This run uses the IHP SG13G2 PDK with a modified .lib file. The gates' delay, capacitance and power values were changed, so the results differ from those of the original IHP SG13G2. The other PDK files (.lef, .gds, wire RC) are unchanged.

$ cat src/rtl/led_seq_pkg.sv
// Shared encodings for the tick-driven LED pattern sequencer.
package led_seq_pkg;

  // Requested and applied pattern modes as seen on mode_in / mode_out.
  localparam logic [1:0] MODE_OFF    = 2'd0;
  localparam logic [1:0] MODE_BLINK  = 2'd1;
  localparam logic [1:0] MODE_CHASE  = 2'd2;
  localparam logic [1:0] MODE_BOUNCE = 2'd3;

  // Pattern FSM states; bounce carries its travel direction in the state.
  typedef enum logic [2:0] {
    StOff      = 3'd0,
    StBlink    = 3'd1,
    StChase    = 3'd2,
    StBounceUp = 3'd3,
    StBounceDn = 3'd4
  } led_state_e;

  // Mode reported for a given FSM state; both bounce directions are one mode.
  function automatic logic [1:0] state_mode(input led_state_e st);
    logic [1:0] m;
    m = MODE_OFF;
    unique case (st)
      StOff:      m = MODE_OFF;
      StBlink:    m = MODE_BLINK;
      StChase:    m = MODE_CHASE;
      StBounceUp: m = MODE_BOUNCE;
      StBounceDn: m = MODE_BOUNCE;
      default:    m = MODE_OFF;
    endcase
    return m;
  endfunction

endpackage

$ cat src/rtl/sync_rise_det.sv
// Multi-flop synchroniser for a slow asynchronous input followed by a
// registered rising-edge detector producing a one-cycle pulse.
module sync_rise_det #(
  parameter int unsigned SYNC_STAGES = 2
) (
  input  logic clk_in,
  input  logic rst_in,
  input  logic sig_in,
  output logic rise_out
);

  logic [SYNC_STAGES-1:0] sync_q;
  logic                   hist_q;
  logic                   rise_q;
  logic                   sync_last;

  assign sync_last = sync_q[SYNC_STAGES-1];

  // Shift the raw input through the synchroniser chain; bit 0 is the first stage.
  always_ff @(posedge clk_in or posedge rst_in) begin
    if (rst_in) begin
      sync_q <= '0;
    end else begin
      sync_q <= {sync_q[SYNC_STAGES-2:0], sig_in};
    end
  end

  // History is reset low so an input already high at reset release yields one pulse.
  always_ff @(posedge clk_in or posedge rst_in) begin
    if (rst_in) begin
      hist_q <= 1'b0;
      rise_q <= 1'b0;
    end else begin
      hist_q <= sync_last;
      rise_q <= sync_last & ~hist_q;
    end
  end

  assign rise_out = rise_q;

endmodule

$ cat src/rtl/tick_led_seq.sv
// LED pattern sequencer advanced by rising edges of a divided square wave that
// is sampled as data in the clk_in domain.
module tick_led_seq
  import led_seq_pkg::*;
#(
  parameter int unsigned N_LEDS      = 8,
  parameter int unsigned SYNC_STAGES = 2
) (
  input  logic              clk_in,
  input  logic              rst_in,
  input  logic              slow_in,
  input  logic              en_in,
  input  logic [1:0]        mode_in,
  output logic              tick_out,
  output logic [N_LEDS-1:0] leds_out,
  output logic [1:0]        mode_out
);

  localparam logic [N_LEDS-1:0] LedBit0 = N_LEDS'(1);

  led_state_e        state_q, state_d;
  logic [N_LEDS-1:0] leds_q, leds_d;
  logic              tick;

  sync_rise_det #(
    .SYNC_STAGES(SYNC_STAGES)
  ) u_sync_rise_det (
    .clk_in  (clk_in),
    .rst_in  (rst_in),
    .sig_in  (slow_in),
    .rise_out(tick)
  );

  // Rotate left by one; degenerates to identity for a single LED.
  function automatic logic [N_LEDS-1:0] rotl1(input logic [N_LEDS-1:0] v);
    return (v << 1) | (v >> (N_LEDS - 1));
  endfunction

  // Next pattern and state, evaluated only on an enabled tick.
  always_comb begin
    state_d = state_q;
    leds_d  = leds_q;
    if (tick && en_in) begin
      if (mode_in != state_mode(state_q)) begin
        unique case (mode_in)
          MODE_OFF: begin
            state_d = StOff;
            leds_d  = '0;
          end
          MODE_BLINK: begin
            state_d = StBlink;
            leds_d  = '1;
          end
          MODE_CHASE: begin
            state_d = StChase;
            leds_d  = LedBit0;
          end
          MODE_BOUNCE: begin
            state_d = StBounceUp;
            leds_d  = LedBit0;
          end
          default: begin
            state_d = StOff;
            leds_d  = '0;
          end
        endcase
      end else begin
        unique case (state_q)
          StOff:   leds_d = '0;
          StBlink: leds_d = ~leds_q;
          StChase: leds_d = rotl1(leds_q);
          StBounceUp: begin
            leds_d = (N_LEDS == 1) ? leds_q : (leds_q << 1);
            // Turn around as soon as the top bit is lit so it shows for one tick.
            if (leds_d[N_LEDS-1] && N_LEDS > 1) state_d = StBounceDn;
          end
          StBounceDn: begin
            leds_d = (N_LEDS == 1) ? leds_q : (leds_q >> 1);
            if (leds_d[0]) state_d = StBounceUp;
          end
          default: begin
            state_d = StOff;
            leds_d  = '0;
          end
        endcase
      end
    end
  end

  // Pattern state and LED register.
  always_ff @(posedge clk_in or posedge rst_in) begin
    if (rst_in) begin
      state_q <= StOff;
      leds_q  <= '0;
    end else begin
      state_q <= state_d;
      leds_q  <= leds_d;
    end
  end

  assign tick_out = tick;
  assign leds_out = leds_q;
  assign mode_out = state_mode(state_q);

endmodule

$ cat config.mk
export PLATFORM = ihp-sg13g2
export DESIGN_NAME = tick_led_seq
export DESIGN_NICKNAME = d
export VERILOG_FILES = /design/src/rtl/led_seq_pkg.sv /design/src/rtl/sync_rise_det.sv /design/src/rtl/tick_led_seq.sv
export SDC_FILE = /design/constraint.sdc
export NUM_CORES = 1
export LEC_CHECK = 0
export ABC_AREA = 1
export BUFFER_PORTS_ARGS = -buffer_cell sg13g2_buf_2
export CAP_MARGIN = 0
export CELL_PAD_IN_SITES_DETAIL_PLACEMENT = 2
export CELL_PAD_IN_SITES_GLOBAL_PLACEMENT = 2
export CORE_MARGIN = 17
export CORE_UTILIZATION = 31
export DETAILED_ROUTE_END_ITERATION = 10
export GPL_TIMING_DRIVEN = 0
export LIB_FILES = /design/modified/sg13g2_stdcell_typ_1p20V_25C.lib
export PLACE_DENSITY_LB_ADDON = 0.1
export SYNTH_ARGS = -nofsm -noshare
export SYNTH_HDL_FRONTEND = slang
export SYNTH_SLANG_ARGS = --single-unit
$ cat constraint.sdc
create_clock -name clk_in -period 1.01 [get_ports clk_in]
set_input_delay 0.0505 -clock clk_in [delete_from_list [all_inputs] [get_ports clk_in]]
set_output_delay 0.0505 -clock clk_in [all_outputs]
set_load 0.01 [all_outputs]
$ cat ihp-sg13g2_excerpts/config.mk
# From ihp-sg13g2/config.mk (excerpt)
# A value set with ?= is a default, which the design's own settings replace.
export DONT_USE_CELLS += \
sg13g2_lgcp_1 \
sg13g2_sighold \
sg13g2_slgcp_1 \
sg13g2_dfrbp_2
export IO_PLACER_V ?= Metal2
export IO_PLACER_H ?= Metal3
export CORE_MARGIN ?= 17.5
export PLACE_DENSITY ?= 0.65
export MIN_ROUTING_LAYER    ?= Metal2
export MAX_ROUTING_LAYER    ?= Metal5
$ cat ihp-sg13g2_excerpts/tech.lef
# From ihp-sg13g2/lef/sg13g2_tech.lef (excerpt)
LAYER Metal2
  TYPE ROUTING ;
  DIRECTION VERTICAL ;
  PITCH 0.48 ;
  WIDTH 0.20 ;
END Metal2
LAYER Metal3
  TYPE ROUTING ;
  DIRECTION HORIZONTAL ;
  PITCH 0.42 ;
  WIDTH 0.20 ;
END Metal3
LAYER Metal4
  TYPE ROUTING ;
  DIRECTION VERTICAL ;
  PITCH 0.48 ;
  WIDTH 0.20 ;
END Metal4
LAYER Metal5
  TYPE ROUTING ;
  DIRECTION HORIZONTAL ;
  PITCH 0.42 ;
  WIDTH 0.20 ;
END Metal5
# From ihp-sg13g2/lef/sg13g2_stdcell.lef (excerpt)
SITE CoreSite
  CLASS CORE ;
  SIZE 0.48 BY 3.78 ;
END CoreSite
$ cat ihp-sg13g2_excerpts/setRC.tcl
# From ihp-sg13g2/setRC.tcl (excerpt)
# Resistance in kohm and capacitance in pF, per um of wire. Final timing uses extracted values instead.
set_layer_rc -layer Metal2 -resistance 2.53519E-03 -capacitance 1.69121E-04
set_layer_rc -layer Metal3 -resistance 1.54329E-03 -capacitance 1.82832E-04
set_layer_rc -layer Metal4 -resistance 6.31424E-04 -capacitance 1.66454E-04
set_layer_rc -layer Metal5 -resistance 6.84051E-04 -capacitance 8.57431E-05
set_wire_rc -signal -resistance 2.07259E-03 -capacitance 1.73072E-04
set_wire_rc -clock -resistance 2.48603E-03 -capacitance 1.44812E-04
$ cat ihp-sg13g2_excerpts/modified/cells.lib
/* modified .lib: these are not the original PDK's values */
/* Excerpt of the modified library that the flow read. Cells: for some kinds of gate, the type with
   the most total area after synthesis. Some cells of the worst setup path after layout are
   included. Some of that path's arcs have their delay table, with only the index points near the
   path's slews and loads. Of an arc's conditions, only those that set its delay on the path are
   kept. The other tables are samples, cut to their first index points. Other cells, attributes and
   tables are omitted. */
/* /design/modified/sg13g2_stdcell_typ_1p20V_25C.lib (modified) */
library (sg13g2_stdcell_typ_1p20V_25C) {
  delay_model : table_lookup;
  capacitive_load_unit (1,pf);
  leakage_power_unit : "1pW";
  time_unit : "1ns";
  voltage_unit : "1V";
  nom_voltage : 1.2;
  power_lut_template (POWER_7x7ds1) {
    variable_1 : input_transition_time;
    variable_2 : total_output_net_capacitance;
  }
  lu_table_template (TIMING_DELAY_7x7ds1) {
    variable_1 : input_net_transition;
    variable_2 : total_output_net_capacitance;
  }
  power_lut_template (passive_POWER_7x1ds1) {
    variable_1 : input_transition_time;
  }
  cell (sg13g2_a21oi_2) {
    area : 14.5152;
    pin (Y) {
      direction : "output";
      function : "!((A1*A2)+B1)";
      timing () {
        related_pin : "B1";
        timing_sense : negative_unate;
        timing_type : combinational;
        when : "(A1 * !A2)";
        cell_fall (TIMING_DELAY_7x7ds1) {
          index_1 ("0.0186, 0.0966, 0.174");
          index_2 ("0.001, 0.0468");
          values ( \
            "0.0182369, 0.0672579", \
            "0.0359108, 0.109189", \
            "0.0453124, 0.140488" \
          );
        }
      }
    }
    pin (A1) {
      direction : "input";
      capacitance : 0.00581304;
    }
    pin (A2) {
      direction : "input";
      capacitance : 0.00608028;
    }
    pin (B1) {
      direction : "input";
      capacitance : 0.00564011;
    }
  }
  cell (sg13g2_a22oi_1) {
    area : 10.8486;
    cell_leakage_power : 163.861;
    pin (Y) {
      direction : "output";
      function : "!((A1*A2)+(B1*B2))";
      internal_power () {
        related_pin : "B2";
        rise_power (POWER_7x7ds1) {
          index_1 ("0.0186, 0.0966, 0.174");
          index_2 ("0.001, 0.0234, 0.039");
          values ( \
            "0.00183103, 0.00200393, 0.00199558", \
            "0.00164366, 0.00184393, 0.00188668", \
            "0.00168074, 0.0018302, 0.00182416" \
          );
        }
      }
    }
    pin (A1) {
      direction : "input";
      capacitance : 0.00310361;
    }
    pin (A2) {
      direction : "input";
      capacitance : 0.00309569;
    }
    pin (B1) {
      direction : "input";
      capacitance : 0.00303787;
    }
    pin (B2) {
      direction : "input";
      capacitance : 0.00301539;
    }
  }
  cell (sg13g2_and3_1) {
    area : 12.7008;
    cell_leakage_power : 153.995;
    pin (X) {
      direction : "output";
      function : "(A*B*C)";
      timing () {
        related_pin : "A";
        timing_sense : positive_unate;
        timing_type : combinational;
        cell_rise (TIMING_DELAY_7x7ds1) {
          index_1 ("0.0186, 0.0966");
          index_2 ("0.001, 0.0234, 0.039");
          values ( \
            "0.0890014, 0.163853, 0.207376", \
            "0.120483, 0.19584, 0.239648" \
          );
        }
      }
    }
    pin (A) {
      direction : "input";
      capacitance : 0.00306822;
    }
    pin (B) {
      direction : "input";
      capacitance : 0.00304244;
    }
    pin (C) {
      direction : "input";
      capacitance : 0.0030522;
    }
  }
  cell (sg13g2_buf_16) {
    area : 45.36;
    pin (X) {
      direction : "output";
      function : "A";
      timing () {
        related_pin : "A";
        timing_sense : positive_unate;
        timing_type : combinational;
        cell_rise (TIMING_DELAY_7x7ds1) {
          index_1 ("0.0186, 0.0966");
          index_2 ("0.001, 0.3744");
          values ( \
            "0.0548502, 0.127343", \
            "0.0917378, 0.1654" \
          );
        }
      }
    }
    pin (A) {
      direction : "input";
      capacitance : 0.0225059;
    }
  }
  cell (sg13g2_buf_8) {
    area : 23.5872;
    cell_leakage_power : 1184.5;
    pin (X) {
      direction : "output";
      function : "A";
    }
    pin (A) {
      direction : "input";
      capacitance : 0.0113068;
    }
  }
  cell (sg13g2_dfrbpq_1) {
    area : 48.9888;
    cell_leakage_power : 862.772;
    pin (Q) {
      direction : "output";
      function : "IQ";
    }
    pin (CLK) {
      direction : "input";
      capacitance : 0.00368367;
      internal_power () {
        rise_power (passive_POWER_7x1ds1) {
          index_1 ("0.0186, 0.0966, 0.174");
          values ( \
            "0.00695948, 0.00671611, 0.00673275" \
          );
        }
      }
    }
    pin (D) {
      direction : "input";
      capacitance : 0.00188809;
    }
    pin (RESET_B) {
      direction : "input";
      capacitance : 0.00676526;
    }
    ff (IQ,IQN) {
      clear : "RESET_B'";
      clocked_on : "CLK";
      next_state : "D";
    }
  }
  cell (sg13g2_dfrbpq_2) {
    area : 50.8032;
    pin (Q) {
      direction : "output";
      function : "IQ";
      timing () {
        related_pin : "CLK";
        timing_sense : non_unate;
        timing_type : rising_edge;
        cell_rise (TIMING_DELAY_7x7ds1) {
          index_1 ("0.0186, 0.0966");
          index_2 ("0.001, 0.0468");
          values ( \
            "0.177528, 0.2536", \
            "0.21733, 0.293392" \
          );
        }
      }
    }
    pin (CLK) {
      direction : "input";
      capacitance : 0.00369615;
    }
    pin (D) {
      direction : "input";
      capacitance : 0.00189296;
    }
    pin (RESET_B) {
      direction : "input";
      capacitance : 0.00682386;
    }
    ff (IQ,IQN) {
      clear : "RESET_B'";
      clocked_on : "CLK";
      next_state : "D";
    }
  }
  cell (sg13g2_inv_1) {
    area : 5.4432;
    cell_leakage_power : 116.556;
    pin (Y) {
      direction : "output";
      function : "!(A)";
    }
    pin (A) {
      direction : "input";
      capacitance : 0.00389973;
    }
  }
  cell (sg13g2_inv_2) {
    area : 7.2576;
    pin (Y) {
      direction : "output";
      function : "!(A)";
      timing () {
        related_pin : "A";
        timing_sense : negative_unate;
        timing_type : combinational;
        cell_fall (TIMING_DELAY_7x7ds1) {
          index_1 ("0.0186, 0.0966, 0.174");
          index_2 ("0.001, 0.0468, 0.078");
          values ( \
            "0.0181679, 0.0752502, 0.111464", \
            "0.035929, 0.123111, 0.162792", \
            "0.0451103, 0.158749, 0.205393" \
          );
        }
      }
    }
    pin (A) {
      direction : "input";
      capacitance : 0.00771784;
    }
  }
  cell (sg13g2_nand2_1) {
    area : 7.2576;
    cell_leakage_power : 134.868;
    pin (Y) {
      direction : "output";
      function : "!(A*B)";
      timing () {
        related_pin : "A";
        timing_sense : negative_unate;
        timing_type : combinational;
        cell_rise (TIMING_DELAY_7x7ds1) {
          index_1 ("0.0186, 0.0966, 0.174");
          index_2 ("0.001, 0.0234");
          values ( \
            "0.0233995, 0.0894661", \
            "0.0450168, 0.133398", \
            "0.0558047, 0.168207" \
          );
        }
      }
      internal_power () {
        related_pin : "B";
        rise_power (POWER_7x7ds1) {
          index_1 ("0.0186, 0.0966");
          index_2 ("0.001, 0.0234");
          values ( \
            "0.00111253, 0.00119667", \
            "0.00102552, 0.00111903" \
          );
        }
      }
    }
    pin (A) {
      direction : "input";
      capacitance : 0.00331882;
    }
    pin (B) {
      direction : "input";
      capacitance : 0.00342484;
    }
  }
  cell (sg13g2_nor2_1) {
    area : 7.2576;
    cell_leakage_power : 178.286;
    pin (Y) {
      direction : "output";
      function : "!(A+B)";
    }
    pin (A) {
      direction : "input";
      capacitance : 0.00304068;
    }
    pin (B) {
      direction : "input";
      capacitance : 0.00291906;
    }
  }
  cell (sg13g2_nor2_2) {
    area : 10.8864;
    pin (Y) {
      direction : "output";
      function : "!(A+B)";
      timing () {
        related_pin : "B";
        timing_sense : negative_unate;
        timing_type : combinational;
        cell_fall (TIMING_DELAY_7x7ds1) {
          index_1 ("0.0186, 0.0966, 0.174");
          index_2 ("0.001, 0.0234, 0.039");
          values ( \
            "0.0185717, 0.0447538, 0.0611516", \
            "0.0363153, 0.0818268, 0.102874", \
            "0.0456669, 0.106092, 0.133014" \
          );
        }
      }
    }
    pin (A) {
      direction : "input";
      capacitance : 0.00580332;
    }
    pin (B) {
      direction : "input";
      capacitance : 0.00560432;
    }
  }
  cell (sg13g2_o21ai_1) {
    area : 9.072;
    cell_leakage_power : 176.03;
    pin (Y) {
      direction : "output";
      function : "!((A1+A2)*B1)";
      timing () {
        related_pin : "A1";
        timing_sense : negative_unate;
        timing_type : combinational;
        cell_rise (TIMING_DELAY_7x7ds1) {
          index_1 ("0.0186, 0.0966");
          index_2 ("0.001, 0.0234");
          values ( \
            "0.0521364, 0.174429", \
            "0.0743717, 0.199705" \
          );
        }
      }
    }
    pin (A1) {
      direction : "input";
      capacitance : 0.00414701;
    }
    pin (A2) {
      direction : "input";
      capacitance : 0.00410894;
    }
    pin (B1) {
      direction : "input";
      capacitance : 0.00394784;
    }
  }
  cell (sg13g2_xnor2_1) {
    area : 14.5152;
    cell_leakage_power : 325.261;
    pin (Y) {
      direction : "output";
      function : "!(A^B)";
      timing () {
        related_pin : "B";
        timing_sense : positive_unate;
        timing_type : combinational;
        when : "A";
        cell_fall (TIMING_DELAY_7x7ds1) {
          index_1 ("0.0186, 0.0966");
          index_2 ("0.001, 0.0234");
          values ( \
            "0.0582713, 0.132184", \
            "0.084206, 0.160073" \
          );
        }
      }
    }
    pin (A) {
      direction : "input";
      capacitance : 0.00573423;
    }
    pin (B) {
      direction : "input";
      capacitance : 0.00519008;
    }
  }
}
Results with the modified .lib:
# Cells and area after synthesis, for the excerpt's cell types
[synth_cell_usage] lib_cell="dfrbpq_1" count=15 total_area_um2=734.8
[synth_cell_usage] lib_cell="a22oi_1" count=16 total_area_um2=173.6
[synth_cell_usage] lib_cell="nand2_1" count=15 total_area_um2=108.9
[synth_cell_usage] lib_cell="nor2_1" count=10 total_area_um2=72.6
[synth_cell_usage] lib_cell="inv_1" count=13 total_area_um2=70.8
[synth_cell_usage] lib_cell="xnor2_1" count=2 total_area_um2=29.0
[synth_cell_usage] lib_cell="buf_8" count=1 total_area_um2=23.6
[synth_cell_usage] lib_cell="nor2_2" count=2 total_area_um2=21.8
[synth_cell_usage] lib_cell="o21ai_1" count=2 total_area_um2=18.1
[synth_cell_usage] lib_cell="a21oi_2" count=1 total_area_um2=14.5
[synth_cell_usage] lib_cell="and3_1" count=1 total_area_um2=12.7
[synth_cell_usage] lib_cell="inv_2" count=1 total_area_um2=7.3
[synth_cell_usage] lib_cell="types not in the excerpt (9)" count=25 total_area_um2=252.2
[synth_cell_usage] lib_cell="total" count=104 total_area_um2=1539.8

# Slew, load and delay along the final worst setup path
# Loads are pin plus wire capacitance. Wire resistance can move a delay away from a plain table lookup.
[layout_launch] path_type="reg2reg" launch_clk_at_ns=0.1907
[layout_arcs] lib_cell="dfrbpq_2" arc="CLK to Q" edge_in_out="rise to rise" wire_delay_in_ns=0.0000 input_transition_ns=0.0449 fanout=3 load_cap_pF=0.0171 cell_delay_ns=0.2177 out_arrival_ns=0.4084
[layout_arcs] lib_cell="inv_2" arc="A to Y" edge_in_out="rise to fall" wire_delay_in_ns=0.0001 input_transition_ns=0.0503 fanout=1 load_cap_pF=0.0066 cell_delay_ns=0.0338 out_arrival_ns=0.4423
[layout_arcs] lib_cell="nor2_2" arc="A to Y" edge_in_out="fall to rise" wire_delay_in_ns=0.0000 input_transition_ns=0.0222 fanout=2 load_cap_pF=0.0187 cell_delay_ns=0.0878 out_arrival_ns=0.5302
[layout_arcs] lib_cell="buf_8" arc="A to X" edge_in_out="rise to rise" wire_delay_in_ns=0.0003 input_transition_ns=0.0908 fanout=2 load_cap_pF=0.0107 cell_delay_ns=0.0928 out_arrival_ns=0.6233
[layout_arcs] lib_cell="a21oi_2" arc="B1 to Y" edge_in_out="rise to fall" wire_delay_in_ns=0.0001 input_transition_ns=0.0220 fanout=2 load_cap_pF=0.0100 cell_delay_ns=0.0288 out_arrival_ns=0.6522
[layout_arcs] lib_cell="xnor2_1" arc="B to Y" edge_in_out="fall to fall" wire_delay_in_ns=0.0001 input_transition_ns=0.0496 fanout=2 load_cap_pF=0.0107 cell_delay_ns=0.1008 out_arrival_ns=0.7531
[layout_arcs] lib_cell="nor2_2" arc="B to Y" edge_in_out="fall to rise" wire_delay_in_ns=0.0001 input_transition_ns=0.0654 fanout=2 load_cap_pF=0.0173 cell_delay_ns=0.0927 out_arrival_ns=0.8459
[layout_arcs] lib_cell="buf_8" arc="A to X" edge_in_out="rise to rise" wire_delay_in_ns=0.0002 input_transition_ns=0.0864 fanout=2 load_cap_pF=0.0308 cell_delay_ns=0.0984 out_arrival_ns=0.9444
[layout_arcs] lib_cell="buf_16" arc="A to X" edge_in_out="rise to rise" wire_delay_in_ns=0.0004 input_transition_ns=0.0303 fanout=4 load_cap_pF=0.0257 cell_delay_ns=0.0651 out_arrival_ns=1.0100
[layout_arcs] lib_cell="nor2b_2" arc="A to Y" edge_in_out="rise to fall" wire_delay_in_ns=0.0003 input_transition_ns=0.0204 fanout=3 load_cap_pF=0.0179 cell_delay_ns=0.0389 out_arrival_ns=1.0492
[layout_arcs] lib_cell="buf_1" arc="A to X" edge_in_out="fall to fall" wire_delay_in_ns=0.0002 input_transition_ns=0.0412 fanout=1 load_cap_pF=0.0060 cell_delay_ns=0.0732 out_arrival_ns=1.1226
[layout_arcs] lib_cell="nor2_2" arc="B to Y" edge_in_out="fall to rise" wire_delay_in_ns=0.0000 input_transition_ns=0.0280 fanout=1 load_cap_pF=0.0106 cell_delay_ns=0.0595 out_arrival_ns=1.1821
[layout_arcs] lib_cell="nor2b_2" arc="B_N to Y" edge_in_out="rise to rise" wire_delay_in_ns=0.0002 input_transition_ns=0.0582 fanout=1 load_cap_pF=0.0093 cell_delay_ns=0.1150 out_arrival_ns=1.2972
[layout_arcs] lib_cell="nor2_2" arc="B to Y" edge_in_out="rise to fall" wire_delay_in_ns=0.0001 input_transition_ns=0.0596 fanout=1 load_cap_pF=0.0052 cell_delay_ns=0.0348 out_arrival_ns=1.3321
[layout_capture] arrival_time_ns=1.3321 t_required_ns=1.0843 setup_slack_ns=-0.2479

Results with the modified .lib:
==> impl_results.md <==
- Primary FF master, synth: dfrbpq_1
- Syn. warnings: 1
- Die area: 10,900 um^2
- Maximum clock frequency: 795 MHz
- Max-fanout violation count: 0
- H-tree levels: 2
- Clk root buf: buf_4
- Layout cell share with drive strength beyond 1: 30.8%
- Status: finished, violations left
- Synth Register Bits: 15
- DRC: 0
- Vias: 911
- Worst R2R Path Depth: 13
- Global route overflow: 0
- Design Area, Final: 2110 um^2
- First-pass GRT wire length: 6.86 mm
- Post-synthesis instance total: 104
- Cells after DPL: 126
- I/O pin cnt: 17
- Antenna cells: 0
- Placer Congestion: 0.455
- Startpoint types: flop
- Avg Synthesized Cell Area: 14.8 um^2
- Final WS setup: -0.248 ns
- Clk Latency, worst-skew pair: 0.19 ns
- Net switching power: 1.10 mW
- Critical R2R Capture: state_q[0]
- Setup CP Type: flop to flop
- Vias per std cell: 5.73
- Sw Share: 46.4%
- Die Y: 104 um
- Cts bufs inserted: 5
- Final Setup Violations: 11
- Reg area: 740 um^2
- Mapped Area: 1540 um^2
- CP Capture Type: flop
- Pre-antenna DRT Iters: 4
- Failing checks: negative setup slack
- Syn-to-layout area delta: 37.1%
- Row count: 18
- PwrDens: 1130 nW/um^2
- CP max FO: 4
- Max-slew violation count: 0
- RSZ-0062 raised after global routing: true
- Clock skew: 0.00778 ns
- Largest net degree at the start of global routing: 9
- Comb pwr share: 53.8%
- Sequential Power Share: 32.9%
- Post-DRT Antenna Nets: 0
- Crit path arrival time: 1.33 ns
- Chip width: 104 um
- Syn_nets: 110
- Worst hold path type: input port to flop
- NumNets Final: 165
- Slew headroom: 88.5%
- Clk pwr share: 13.3%
- Port buffer count: 16
- Post-DR wirelength/cell: 26.7 um
- Capture point of the worst path: state_q[0]
- Min Tclk post-route: 1.26 ns
- Register area share after synthesis: 47.7%
- Library cells used by synthesis: 21
- FF-to-FF Start: state_q[1]
- Fillers: 333
- Final Non-Filler Cells: 159
- Leakage: 303 nW
- Routed wire length: 4.25 mm
- Initial antenna violation count: 0
- # Max-Cap Violations: 0
- Worst-Margin Slew: 0.289 ns
- P_int: 1.27 mW
- CTS sink count: 15
- Tap Cells: 0
- CTS tree: done
- Worst Setup SP: state_q[1]
- Starting density of the core: 32.3%
- Area of the multi-input gates: 713 um^2
- GRT Util Overall: 5.96%
- DRT iter0 DRCs: 48
- Worst VDD drop: 15.2 mV
- Reg clk slew, reported paths: 0.04 ns
- Via count of the first global-routing pass: 973
- Core Region: 4770 um^2
- Crit share post-route: 125%
- Reg2reg setup slack: -0.25 ns
- WP data required: 1.08 ns
- Placed cell areas: 1740 um^2
- Clk buf depth: 2
- Hpwl dp: 2.75 mm
- Final hold violations: 0
-- synthesized netlist by cell type, types with 3 or more instances --
cell type,number,area [um^2]
a21oi_1,10,90.7
a22oi_1,16,174
dfrbpq_1,15,735
inv_1,13,70.8
nand2_1,15,109
nand3_1,3,27.2
nor2_1,10,72.6
nor2b_1,3,27.2
-- metrics by stage --
step,power [mW],TNS (ns),worst slack (ns),utilization (%),hold slack (ns)
after floorplan,1.34,-0.137,-0.0190,-,0.0847
after global placement,1.62,-2.23,-0.232,35.5,0.145
after detailed placement,1.67,-5.63,-0.540,36.4,0.148
after CTS,2.29,-2.37,-0.240,43.3,0.128
after global routing,2.59,-3.43,-0.341,44.3,0.138
final,2.38,-2.44,-0.248,44.3,0.128
-- how the worst min path moves through the flow --
| stage | depth (start not counted) | slack (ns) | endpoint | from |
|---|---|---|---|---|
| 5_1_grt | 4 | 0.14 | leds_out[2] | en_in |
| 2_1_floorplan | 0 | 0.08 | u_sync_rise_det.sync_q[0] | slow_in |
| 6_report | 4 | 0.13 | leds_out[2] | en_in |
| 4_1_cts | 4 | 0.13 | leds_out[2] | en_in |
| 3_5_place_dp | 1 | 0.15 | u_sync_rise_det.sync_q[0] | slow_in |
| 3_3_place_gp | 1 | 0.14 | u_sync_rise_det.sync_q[0] | slow_in |
-- cell families after synthesis --
group	Yosys count	synth area share, %
buf+inv	17	7.78
simple gates	41	23.3
xor+xnor	2	1.89
flops	15	47.7
compound gates	29	19.3
-- per-layer routing --
layer | vias to the layer above | global-route usage [%] | routed length (um)
Metal2 | 419 | 16.8 | 2570
Metal5 | - | 0 | 0
Metal3 | 18 | 7.48 | 1550
Metal4 | 0 | 0.944 | 129
Metal1 | 474 | - | -
-- power by group through the flow --
stage | sequential [mW] | combinational, mW | clock (mW)
global placement | 0.814 | 0.810 | 0
detailed placement | 0.818 | 0.856 | 0
floorplan | 0.793 | 0.546 | 0
global route | 0.800 | 1.44 | 0.356
finish | 0.782 | 1.28 | 0.316
CTS | 0.792 | 1.18 | 0.323
-- area by class of cell --
class	count	share of cell area (%)
clock inverters	1	0.258
inverters	15	4.30
plain buffers	2	1.46
clock buffers	6	3.78
repair buffers	48	21.4
flip-flops and latches	15	35.1
multi-input cells	72	33.8
-- layout by cell type (no fill, tap or decap) --
cell,count
dfrbpq_2,3
nand2_1,15
nand2_2,2
a22oi_1,16
dlygate4sd3_1,1
nor2b_2,3
buf_16,1
nor2_2,7
inv_4,1
nor3_1,1
inv_1,13
o21ai_1,2
dfrbpq_1,12
buf_2,18
buf_8,2
a21oi_2,2
xnor2_1,2
a21oi_1,9
nor2_1,5
buf_1,28
nor2b_1,2
nand3_1,3
nor3_2,2
buf_4,6
inv_2,2
and3_1,1
-- critical path: stages (launching register included) --
cell      delay [ns]
dfrbpq_2        0.22
inv_2           0.03
nor2_2          0.09
buf_8           0.09
a21oi_2         0.03
xnor2_1         0.10
nor2_2          0.09
buf_8           0.10
buf_16          0.07
nor2b_2         0.04
buf_1           0.07
nor2_2          0.06
nor2b_2         0.11
nor2_2          0.03
-- sequential cells by signal, indices dropped and copies added, names as in the netlist --
register,cells
u_sync_rise_det.rise_out,1
leds_out,8
u_sync_rise_det.sync_q,2
state_q,3
u_sync_rise_det.hist_q,1
-- timing repair --
action,in CTS,in global routing
setup endpoints to repair,12,11
hold endpoints to repair,1,0
setup buffers,22,5
pin swaps,10,11
hold buffers,1,0
resized for setup,11,5
Note: power is estimated with default switching activity, not from simulation.
